==> config.mk <==
export PLATFORM = asap7
export DESIGN_NAME = line_fill_word_sequencer_flat
export DESIGN_NICKNAME = d
export VERILOG_FILES = /design/src/rtl/line_fill_word_sequencer_pkg.sv /design/src/rtl/line_fill_word_sequencer_if.sv /design/src/rtl/line_fill_word_sequencer_word_onehot_dec.sv /design/src/rtl/line_fill_word_sequencer.sv /design/src/flat_wrapper.sv
export SDC_FILE = /design/constraint.sdc
export NUM_CORES = 1
export LEC_CHECK = 0
export ABC_CLOCK_PERIOD_IN_PS = 630
export BUFFER_PORTS_ARGS = -buffer_cell BUFx2_ASAP7_75t_R
export CORE_MARGIN = 1.2
export CORE_UTILIZATION = 55
export CORNER = WC
export CTS_BUF_LIST = BUFx8_ASAP7_75t_R
export DETAILED_ROUTE_END_ITERATION = 10
export PLACE_DENSITY = 0.95
export SLEW_MARGIN = 30
export SYNTH_ARGS = -nofsm -noshare
export SYNTH_HDL_FRONTEND = slang
export SYNTH_SLANG_ARGS = --single-unit
export TNS_END_PERCENT = 20
==> constraint.sdc <==
# times in ps, capacitances in fF
create_clock -name clk -period 630 [get_ports clk]
set_clock_uncertainty 20 [all_clocks]
set_input_delay 63 -clock clk [delete_from_list [all_inputs] [get_ports clk]]
set_output_delay 63 -clock clk [all_outputs]
set_load 3 [all_outputs]
==> src/rtl/line_fill_word_sequencer_pkg.sv <==
// Shared types and constants for the cache line-fill word sequencer.
package line_fill_word_sequencer_pkg;

  // Default number of words in one cache line
  localparam int unsigned WORDS_PER_LINE = 8;

  // Sequencer modes: CPU write-hit decode, refill stepping, completion pulse
  typedef enum logic [1:0] {
    IDLE = 2'd0,
    FILL = 2'd1,
    DONE = 2'd2
  } fill_state_t;

endpackage : line_fill_word_sequencer_pkg

==> src/rtl/line_fill_word_sequencer_if.sv <==
// Bus between CPU/refill path and the line-fill word sequencer.
interface line_fill_word_sequencer_if #(
  parameter int unsigned WORDS = line_fill_word_sequencer_pkg::WORDS_PER_LINE
);
  localparam int unsigned ADDR_W = $clog2(WORDS);

  logic [ADDR_W-1:0] cpu_word;
  logic              cpu_wr;
  logic              fill_start;
  logic [ADDR_W-1:0] fill_word;
  logic              beat_valid;
  logic              beat_ready;
  logic              abort;
  logic [WORDS-1:0]  word_enable;
  logic [ADDR_W-1:0] cur_word;
  logic              busy;
  logic              fill_done;

  // Requester side: CPU and memory-refill path
  modport master (
    output cpu_word, cpu_wr, fill_start, fill_word, beat_valid, abort,
    input  beat_ready, word_enable, cur_word, busy, fill_done
  );

  // Sequencer side
  modport slave (
    input  cpu_word, cpu_wr, fill_start, fill_word, beat_valid, abort,
    output beat_ready, word_enable, cur_word, busy, fill_done
  );

endinterface : line_fill_word_sequencer_if

==> src/rtl/line_fill_word_sequencer_word_onehot_dec.sv <==
// Combinational word index to one-hot enable decoder with gating enable.
module word_onehot_dec #(
  parameter int unsigned WORDS = 8
) (
  input  logic [$clog2(WORDS)-1:0] i_idx,
  input  logic                     i_en,
  output logic [WORDS-1:0]         o_onehot
);

  // One-hot of the index when enabled, otherwise all-zero
  always_comb begin
    o_onehot = '0;
    if (i_en) begin
      o_onehot = WORDS'(1) << i_idx;
    end
  end

endmodule : word_onehot_dec

==> src/rtl/line_fill_word_sequencer.sv <==
// Cache-line word-enable generator: CPU write-hit decode when idle,
// critical-word-first wrapping refill sequencing when filling.
module line_fill_word_sequencer
  import line_fill_word_sequencer_pkg::*;
#(
  parameter int unsigned WORDS = WORDS_PER_LINE
) (
  input  logic                        clk,
  input  logic                        rst_n,
  line_fill_word_sequencer_if.slave   bus
);

  localparam int unsigned ADDR_W = $clog2(WORDS);

  fill_state_t       r_state;
  fill_state_t       w_next_state;
  logic [ADDR_W-1:0] r_ptr;
  logic [ADDR_W-1:0] r_cnt;

  logic              w_accept;
  logic              w_last_beat;
  logic              w_dec_en;
  logic [ADDR_W-1:0] w_dec_idx;
  logic [WORDS-1:0]  w_word_enable;
  logic              w_busy;
  logic              w_beat_ready;
  logic              w_fill_done;

  // Beat handshake; abort always wins over a presented beat
  assign w_accept    = (r_state == FILL) && bus.beat_valid && !bus.abort;
  assign w_last_beat = (r_cnt == ADDR_W'(WORDS - 1));

  // State register
  always_ff @(posedge clk or negedge rst_n) begin
    if (!rst_n) begin
      r_state <= IDLE;
    end else begin
      r_state <= w_next_state;
    end
  end

  // Next-state selection
  always_comb begin
    w_next_state = r_state;
    unique case (r_state)
      IDLE: begin
        if (bus.fill_start) begin
          w_next_state = FILL;
        end
      end
      FILL: begin
        if (bus.abort) begin
          w_next_state = IDLE;
        end else if (w_accept && w_last_beat) begin
          w_next_state = DONE;
        end
      end
      DONE:    w_next_state = IDLE;
      default: w_next_state = IDLE;
    endcase
  end

  // Mode-dependent outputs and decoder source/enable selection
  always_comb begin
    w_busy       = 1'b0;
    w_beat_ready = 1'b0;
    w_fill_done  = 1'b0;
    w_dec_idx    = bus.cpu_word;
    w_dec_en     = 1'b0;
    unique case (r_state)
      IDLE: begin
        w_dec_idx = bus.cpu_word;
        w_dec_en  = bus.cpu_wr;
      end
      FILL: begin
        w_busy       = 1'b1;
        w_beat_ready = 1'b1;
        w_dec_idx    = r_ptr;
        w_dec_en     = w_accept;
      end
      DONE: begin
        w_fill_done = 1'b1;
      end
      default: begin
        w_dec_en = 1'b0;
      end
    endcase
  end

  // Refill word pointer and beat counter; both hold across abort until next start
  always_ff @(posedge clk or negedge rst_n) begin
    if (!rst_n) begin
      r_ptr <= '0;
      r_cnt <= '0;
    end else if ((r_state == IDLE) && bus.fill_start) begin
      r_ptr <= bus.fill_word;
      r_cnt <= '0;
    end else if (w_accept) begin
      r_ptr <= r_ptr + ADDR_W'(1);
      r_cnt <= r_cnt + ADDR_W'(1);
    end
  end

  // Single shared decoder for both CPU and refill enables
  word_onehot_dec #(
    .WORDS (WORDS)
  ) u_dec (
    .i_idx    (w_dec_idx),
    .i_en     (w_dec_en),
    .o_onehot (w_word_enable)
  );

  // Drive the bus outputs
  assign bus.word_enable = w_word_enable;
  assign bus.cur_word    = r_ptr;
  assign bus.busy        = w_busy;
  assign bus.beat_ready  = w_beat_ready;
  assign bus.fill_done   = w_fill_done;

endmodule : line_fill_word_sequencer

==> src/flat_wrapper.sv <==
// flat-port wrapper written by rule: the top's interface ports become plain ports
module line_fill_word_sequencer_flat import line_fill_word_sequencer_pkg::*;
#(
  parameter int unsigned WORDS = WORDS_PER_LINE
)
  (clk, rst_n, bus_cpu_word, bus_cpu_wr, bus_fill_start, bus_fill_word, bus_beat_valid, bus_abort, bus_beat_ready, bus_word_enable, bus_cur_word, bus_busy, bus_fill_done);
  line_fill_word_sequencer_if #(.WORDS(WORDS)) bus_i ();
  input  logic clk;
  input  logic rst_n;
  input wire logic [$bits(bus_i.cpu_word)-1:0] bus_cpu_word;
  input wire logic [$bits(bus_i.cpu_wr)-1:0] bus_cpu_wr;
  input wire logic [$bits(bus_i.fill_start)-1:0] bus_fill_start;
  input wire logic [$bits(bus_i.fill_word)-1:0] bus_fill_word;
  input wire logic [$bits(bus_i.beat_valid)-1:0] bus_beat_valid;
  input wire logic [$bits(bus_i.abort)-1:0] bus_abort;
  output wire logic [$bits(bus_i.beat_ready)-1:0] bus_beat_ready;
  output wire logic [$bits(bus_i.word_enable)-1:0] bus_word_enable;
  output wire logic [$bits(bus_i.cur_word)-1:0] bus_cur_word;
  output wire logic [$bits(bus_i.busy)-1:0] bus_busy;
  output wire logic [$bits(bus_i.fill_done)-1:0] bus_fill_done;
  assign bus_i.cpu_word = bus_cpu_word;
  assign bus_i.cpu_wr = bus_cpu_wr;
  assign bus_i.fill_start = bus_fill_start;
  assign bus_i.fill_word = bus_fill_word;
  assign bus_i.beat_valid = bus_beat_valid;
  assign bus_i.abort = bus_abort;
  assign bus_beat_ready = bus_i.beat_ready;
  assign bus_word_enable = bus_i.word_enable;
  assign bus_cur_word = bus_i.cur_word;
  assign bus_busy = bus_i.busy;
  assign bus_fill_done = bus_i.fill_done;
  line_fill_word_sequencer #(.WORDS(WORDS)) u_core (.clk(clk), .rst_n(rst_n), .bus(bus_i));
endmodule
==> results.toml, run 1 <==
[placement]
gp_congestion = 0.4741
hpwlAfterDp_um = 169.3
dpl_worst_slack_ps = 150.8
dp_cells = 136
io_buffers = 25

[route]
vias = 821
wl_per_cell_um = 1.429
wl_m4_um = 23
firstDrtPassIters = 2
highest-signal-layer = "M5"
dr.first_iter.drc_count = 13
drc = 0
wl_m2_um = 62
ant_nets = 0
routed_wl_um = 200
m3_length_um = 101
vias_per_cell = 5.864

[layout]
fin_cells = 140
fillers = 95
finish.utilization_pct = 76.10
antennaDiodeCount = 0
num-nets-final = 124
drive_gt1_share_pct = 51.82
area_growth_syn_to_layout_pct = 30.61

[synth]
syn_inst = 79
yosysWarnings = 1
synth.avg_cell_area_um2 = 0.1242
synthArstFlopShare_pct = 100.0
yosysSeqAreaShare_pct = 30.91
synth_flop_cell = "DFFASRHQNx1"
ys_types = 26
ys_ff_latch = 8
synth_area_um2 = 9.812

[pwr]
powerDensity_mw_per_mm2 = 4197
power_leakage_nw = 146.8
ir_drop_mv = 1.058
total_power_mw = 0.05379

[global_route]
grt_use_total_pct = 6.141
grt_pass1_wl_um = 332
first_global_vias = 786
grt_start_max_net_pins = 13
overflow = 0

[setup_path]
critPathSlowestCell = "DFFASRHQNx1"
crit_type = "reg -> out"
critPathCaptureType = "output pin"
cp.required_ps = 547
crit_top_cell = "INVx1"
crit_path_max_incr_delay_ps = 138
critPathMaxFanout = 12
crit_path_start_kind = "flip-flop"
crit_chain = "INVx1, NAND2x1, INVx1, AO21x1, AND2x2, BUFx2"
cp.arrival_ps = 464

[timing]
setup_ws_ps = 82.94
worst_slew_pin_slew_ps = 170.3
drv_slew = 0
fin_setup_tns_ps = 0
slew_headroom_pct = 46.77
finalSetupViolCount = 0
grt_setup_unrepaired = "no"
fin_crit_sh_pct = 86.83
fin_crit_ps = 547.1
hold_viol_final = 0
max_freq_mhz = 1828

[floorplanning]
start_util_pct = 58.27
dieHeight_um = 6.623
rows = 15
die_area_um2 = 43.86
fp.coreArea_um2 = 16.84
die_width_um = 6.623
ioPinCount = 26

[cts]
postCtsSetupBuffers = 0
insertion_delay_ps = 59
cts-root-buf = "BUFx8"
postCtsHoldBufs = 1
cts_inserted_buffers = 3
cts_max_level = 1
cts.sinks = 8
ctsLongestPathBuffers = 2
cts_tree = "done"
clkTransAtPathRegs_ps = 15
cts_resized = 0

[run_status]
run_status = "finished, final reports clean"

[worst_hold_path]
hold_class = "in -> async"

[run]
maxCapViolCount = 0
## worst max-delay path: cells and delay by family, from the launching register on
family	cells	cell delay, ps
compound gates	1	40
flops	1	138
buf+inv	3	144
simple gates	2	81
## sequential cells by signal (all words and copies together), names as in the netlist
| signal | flops |
|---|---|
| u_core.bus.cur_word | 3 |
| u_core.r_cnt | 3 |
| u_core.r_state | 2 |
## final timing paths
path | start | end | slack, ps | cells after the start
worst max-delay path | u_core.r_state[0]$_DFFE_PN0P_ | bus_word_enable[3] | 83 | 6
worst min-delay path | rst_n | u_core.bus.cur_word[0]$_DFFE_PN0P_ | 9 | 2
worst max register to register | u_core.r_state[1]$_DFFE_PN0P_ | u_core.r_cnt[1]$_DFFE_PN0P_ | 204 | 4
worst min register to register | u_core.r_cnt[0]$_DFFE_PN0P_ | u_core.r_cnt[0]$_DFFE_PN0P_ | 90 | 2
max in group asynchronous | rst_n | u_core.bus.cur_word[2]$_DFFE_PN0P_ | 567 | 2
min in group clk | bus_fill_word[2] | u_core.bus.cur_word[2]$_DFFE_PN0P_ | 36 | 2
## Yosys cell counts, types with 3 or more instances
cell         number  area, um2
INVx1             8     0.3499
OAI21x1           3     0.3499
DFFASRHQNx1       8      3.033
OR3x1             3     0.2624
AO21x1            7     0.6124
NOR2x1            3     0.2624
AND2x2           15      1.312
OA211x2           3     0.3499
AND3x1            5     0.4374
AND4x1            4     0.4082
## kinds of logic (layout without fill, tap and decap cells)
kind of cell | after synthesis | in the layout | share of synthesized area, %
AOI/OAI and AO/OA | 15 | 15 | 16.79
xor gates and xnor gates | 3 | 3 | 4.903
buffers and inverters | 15 | 39 | 11.29
DFF | 8 | 8 | 30.91
other | 1 | 8 | 0.4458
and+or+nand+nor | 37 | 37 | 35.66
## metrics by stage
step                instance area [um2]  hold slack [ps]
detailed placement                12.22            45.37
CTS                               12.82            6.213
global placement                  12.22            45.24
finish                            12.82            8.534
floorplan                         10.12            14.75
global route                      12.82            9.887
## routing by layer
layer / vias to the layer above / track usage [%]
M5: 0 / 4.335
M3: 58 / 13.21
M6: 0 / 0
M2: 422 / 11.02
M7: - / 0
M4: 20 / 1.371
M1: 321 / -
## power by group
part	internal, mW	switching, mW	leakage [nW]
clock	0.0126	0.00409	9.90
sequential	0.0118	0.00322	17.4
combinational	0.0114	0.0106	120
## cells in the final DEF (no fill, tap or decap), types with 3 or more instances in the layout
| cell | netlist | routed |
|---|---|---|
| BUFx2 | 1 | 26 |
| AND2x2 | 15 | 15 |
| INVx1 | 8 | 8 |
| DFFASRHQNx1 | 8 | 8 |
| TIEHIx1 | 1 | 8 |
| AO21x1 | 7 | 7 |
| AND3x1 | 5 | 5 |
| AND4x1 | 4 | 4 |
| OA211x2 | 3 | 3 |
| NOR2x1 | 3 | 3 |
| OR3x1 | 3 | 3 |
| OAI21x1 | 3 | 3 |
| BUFx8 | 0 | 3 |
## cell type report
type | count | area, um2 | share of cell area, %
inverter | 10 | 0.5103 | 3.982
tap | 30 | 0.8748 | 6.826
timing repair buffer | 26 | 1.895 | 14.79
sequential | 8 | 3.033 | 23.66
tie | 8 | 0.3499 | 2.730
multi-input combinational | 55 | 5.628 | 43.91
clock buffer | 3 | 0.5249 | 4.096
No activity file was read; power rests on OpenSTA's default activity.
==> run 2: changes to the inputs <==
Settings changed: BUFFER_PORTS_ARGS -buffer_cell BUFx2_ASAP7_75t_R to not set, DONT_BUFFER_PORTS set to 1, PLACE_DENSITY 0.95 to 0.82, TNS_END_PERCENT 20 to not set.
==> run 2 against run 1 <==
Net effect:
- wire length shrank 10%
- global-route usage shrank 0.86 points
- critical path depth shrank 1
- register-to-register slack gained 6 ps
- fmax shrank 2.2%
- final cell count shrank 17%
- clock power is essentially flat
- via count shrank 17%
- count of clock-buffer cells in the layout is the same
- sequential share of layout area grew 3.7 points
- first-iteration DRC count grew 62%
==> results.toml, run 2 (synthesis results as in run 1) <==
[setup_path]
r2r_slack_ps = 210
cp.arrival_ps = 476
crit_path_max_incr_delay_ps = 137
critPathMaxFanout = 12
crit_buf_inv = 2
crit_path_start_kind = "flip-flop"
worstReg2RegStart = "u_core.r_state[1]$_DFFE_PN0P_"
r2r-end = "u_core.r_cnt[1]$_DFFE_PN0P_"
crit_top_cell = "INVx1"
cp.required_ps = 547
cp.depth = 5
crit_family = "flip-flops"
crit_type = "reg -> out"
rr_worst_depth = 4
critPathSlowestCell = "DFFASRHQNx1"
critPathCaptureType = "output pin"
crit_chain = "INVx1, NAND2x1, INVx1, AO21x1, AND2x2"

[global_route]
first_global_vias = 672
grt_pass1_wl_um = 283
overflow = 0
grt_start_max_net_pins = 13
grt_use_total_pct = 5.280

[run]
maxCapViolCount = 0

[timing]
setup_ws_ps = 70.72
hold_slack_ps = 7.493
slew_headroom_pct = 48.71
finalSetupViolCount = 0
worst_slew_pin_slew_ps = 164.1
fin_crit_ps = 559.3
max_freq_mhz = 1788
drv_slew = 0
fin_setup_tns_ps = 0
fin_crit_sh_pct = 88.77
grt_setup_unrepaired = "no"
hold_viol_final = 0

[layout]
finish.utilization_pct = 65.71
seq_area_um2 = 3.033
layout_common_cells = "AND2x2 (15), INVx1 (8), DFFASRHQNx1 (8), TIEHIx1 (8), AO21x1 (7)"
area_growth_syn_to_layout_pct = 12.78
antennaDiodeCount = 0
multi_input_area_um2 = 5.628
drive_gt1_share_pct = 38.37
layout_commonest_cell = "AND2x2"
fin_cells = 116
final_cell_area_um2 = 11.07
fillers = 102
num-nets-final = 100

[cts]
cts_inserted_buffers = 3
cts.sinks = 8
postCtsSetupBuffers = 0
cts_max_level = 1
cts-root-buf = "BUFx8"
ctsLongestPathBuffers = 2
cts_tree = "done"
clkTransAtPathRegs_ps = 15
insertion_delay_ps = 58

[route]
dr.first_iter.drc_count = 21
routed_wl_um = 180
vias_per_cell = 5.853
wl_per_cell_um = 1.552
firstDrtPassIters = 2
wl_m2_um = 60
ant_nets = 0
m3_length_um = 80
drc = 0
vias = 679
wl_m4_um = 21

[run_status]
run_status = "finished, final reports clean"

[worst_hold_path]
hold_class = "in -> async"

[pwr]
p_comb_share_pct = 36.5
intPower_mw = 0.03301
ir_drop_mv = 1.057
power_leakage_nw = 113.7
seqPwrFrac_pct = 30.0
pwr-share-clk_pct = 33.5
power.net_switching_mw = 0.01668
total_power_mw = 0.04981
p_sw_share_pct = 33.50
powerDensity_mw_per_mm2 = 4501

[placement]
dp_cells = 111
dpl_worst_slack_ps = 135.2
io_buffers = 0
placed_cell_area_um2 = 10.40
hpwlAfterDp_um = 149.1
gp_congestion = 0.4559

[floorplanning]
die_width_um = 6.623
ioPinCount = 26
die_area_um2 = 43.86
fp.coreArea_um2 = 16.84
dieHeight_um = 6.623
rows = 15
start_util_pct = 58.27
==> run 2: changes by cell type in the layout (fill, tap and decap cells not counted), sizes merged <==
cell  previous run  this run
BUF             29         5
==> run 2: cell type report <==
cell class,instances,area share [%]
tie cells,8,3.162
flip-flops and latches,8,27.40
clock buffers,3,4.743
multi-input cells,55,50.86
well taps,30,7.905
repair buffers,2,1.318
inverters,10,4.611
==> run 2: worst max path at each step <==
stage	from	to	slack, ps
final	u_core.r_state[0]$_DFFE_PN0P_	bus_word_enable[3]	71
after global placement	u_core.r_state[0]$_DFFE_PN0P_	bus_word_enable[3]	146
after global routing	u_core.r_state[0]$_DFFE_PN0P_	bus_word_enable[3]	48
after floorplan	u_core.r_state[1]$_DFFE_PN0P_	bus_word_enable[3]	240
after detailed placement	u_core.r_state[0]$_DFFE_PN0P_	bus_word_enable[3]	135
after CTS	u_core.r_state[0]$_DFFE_PN0P_	bus_word_enable[3]	71
==> run 2: routing by layer <==
layer,vias up,part of all wire (%),global-route usage [%]
M1,273,-,-
M2,344,33,9.748
M3,47,44,10.21
M4,15,12,2.449
M5,0,9.4,3.629
M6,0,0,0
M7,-,0,0
==> run 2: repair_timing <==
| action | in CTS | in global routing |
|---|---|---|
| gates resized for setup | 0 | 0 |
| endpoints found under the hold margin | 8 | 0 |
| hold buffers | 2 | 0 |
==> run 2: power groups by stage <==
| stage | Clock (mW) | Sequential [mW] | Combinational, mW |
|---|---|---|---|
| finish | 0.0167 | 0.0149 | 0.0182 |
| global route | 0.0171 | 0.0152 | 0.0193 |
| CTS | 0.0168 | 0.0149 | 0.0183 |
| detailed placement | 0 | 0.0151 | 0.0179 |
| global placement | 0 | 0.0150 | 0.0177 |
| floorplan | 0 | 0.0135 | 0.0202 |
==> run 3: changes to the inputs <==
Settings changed: HOLD_SLACK_MARGIN set to 2.0, PLACE_DENSITY 0.82 to 0.83.
==> run 3 against run 2 <==
Net effect:
- fmax rose by 8.4%
- sequential cell count did not move
- combinational power rose by 4%
- count of clock-buffer cells in the layout did not move
- first-iteration DRC count fell by 81%
- total power rose by 0.34%
- worst hold slack got worse by 0.72 ps
- critical path type unchanged
- largest cell class unchanged
- largest power group unchanged
==> results.toml, run 3 (synthesis results as in run 1) <==
[run_status]
run_status = "finished, final reports clean"

[setup_path]
cp-endpoint = "bus_word_enable[3]"
cp.arrival_ps = 433
crit_type = "reg -> out"
crit_path_start_kind = "flip-flop"
rr_worst_depth = 4
cp.depth = 4
crit_buf_inv = 1
crit_start = "u_core.r_state[1]$_DFFE_PN0P_"
r2r-end = "u_core.r_cnt[1]$_DFFE_PN0P_"
crit_chain = "NAND2x1, INVx1, AO21x1, AND2x2"
cp.required_ps = 547
worstReg2RegStart = "u_core.r_state[1]$_DFFE_PN0P_"
crit_family = "flip-flops"
crit_path_max_incr_delay_ps = 150
critPathSlowestCell = "DFFASRHQNx1"
critPathMaxFanout = 11
r2r_slack_ps = 207
critPathCaptureType = "output pin"

[layout]
layout_common_cells = "AND2x2 (15), INVx1 (8), DFFASRHQNx1 (8), TIEHIx1 (8), AO21x1 (7)"
fillers = 93
num-nets-final = 101
drive_gt1_share_pct = 39.08
antennaDiodeCount = 0
area_growth_syn_to_layout_pct = 13.53
layout_commonest_cell = "AND2x2"
fin_cells = 117

[cts]
clkTransAtPathRegs_ps = 15
cts_resized = 0
ctsLongestPathBuffers = 2
cts_inserted_buffers = 3
cts_tree = "done"
cts-root-buf = "BUFx8"
cts_max_level = 1
cts.sinks = 8
insertion_delay_ps = 58

[placement]
dp_cells = 112
gp_congestion = 0.4568
hpwlAfterDp_um = 149.4
io_buffers = 0
dpl_worst_slack_ps = 179.0

[floorplanning]
dieHeight_um = 6.623
rows = 15
fp.coreArea_um2 = 16.84
die_area_um2 = 43.86
ioPinCount = 26
die_width_um = 6.623
start_util_pct = 58.27

[global_route]
grt_start_max_net_pins = 12
use_m4_pct = 2.644
first_global_vias = 681
overflow = 0
grt_pass1_wl_um = 295
grt_use_total_pct = 5.536
grt_busiest_layer = "M3"
use_m3_pct = 10.51
use_m2_pct = 10.35

[route]
ant_nets = 0
dr.first_iter.drc_count = 4
routed_wl_um = 182
firstDrtPassIters = 2
vias_per_cell = 6.111
drc = 0
wl_per_cell_um = 1.556
vias = 715

[pwr]
ir_drop_mv = 1.063
power_leakage_nw = 114.6
powerDensity_mw_per_mm2 = 4487
total_power_mw = 0.04998

[timing]
fin_crit_sh_pct = 81.90
grt_setup_unrepaired = "no"
finalSetupViolCount = 0
setup_ws_ps = 114.1
hold_slack_ps = 6.771
slew_headroom_pct = 49.01
worst_slew_pin_slew_ps = 163.2
max_freq_mhz = 1938
fin_crit_ps = 515.9
fin_setup_tns_ps = 0
drv_slew = 0
hold_viol_final = 0

[worst_hold_path]
hold_class = "in -> async"

[run]
maxCapViolCount = 0
==> run 3: cell types whose count changed in the layout (fill, tap and decap cells not counted), sizes merged <==
cell / previous run / this run
BUF: 5 / 6
==> run 3: worst min path at each step <==
stage                                               to  slack [ps]  cells after the start
floorplan           u_core.bus.cur_word[0]$_DFFE_PN0P_          15                      0
global route        u_core.bus.cur_word[2]$_DFFE_PN0P_           8                      2
global placement           u_core.r_cnt[1]$_DFFE_PN0P_          15                      0
finish              u_core.bus.cur_word[0]$_DFFE_PN0P_           7                      2
CTS                 u_core.bus.cur_word[0]$_DFFE_PN0P_           7                      2
detailed placement  u_core.bus.cur_word[0]$_DFFE_PN0P_          15                      0
==> run 3: per-stage QoR <==
step | area [um2] | utilization (%)
after floorplan | 10.12 | -
after global placement | 10.47 | 62.16
after detailed placement | 10.47 | 62.16
after CTS | 11.14 | 66.15
after global routing | 11.14 | 66.15
final | 11.14 | 66.15
==> run 3: report_power, final <==
group | internal [mW] | total [mW] | leakage (nW) | switching, mW
clock network | 0.0126 | 0.0166 | 9.90 | 0.00402
logic | 0.00884 | 0.0190 | 87.4 | 0.0101
registers | 0.0118 | 0.0143 | 17.4 | 0.00257
==> run 3: what timing repair did <==
action	in CTS	in global routing
endpoints found under the hold margin	8	0
endpoints found under the setup margin	0	0
hold buffers	2	0
setup buffers	0	0
==> run 3: area by class of cell <==
type                            count  area (um2)  share of cell area [%]
Tie cell                            8      0.3499                   3.141
Multi-Input combinational cell     55       5.628                   50.52
Sequential cell                     8       3.033                   27.23
Tap cell                           30      0.8748                   7.853
Clock buffer                        3      0.5249                   4.712
Timing Repair Buffer                3      0.2187                   1.963
Inverter                           10      0.5103                   4.581
==> run 3: layer usage <==
metal	wire length, um	vias to the layer above
M2	60	378
M1	-	275
M7	0	-
M6	0	0
M3	83	46
M4	21	16
M5	17	0
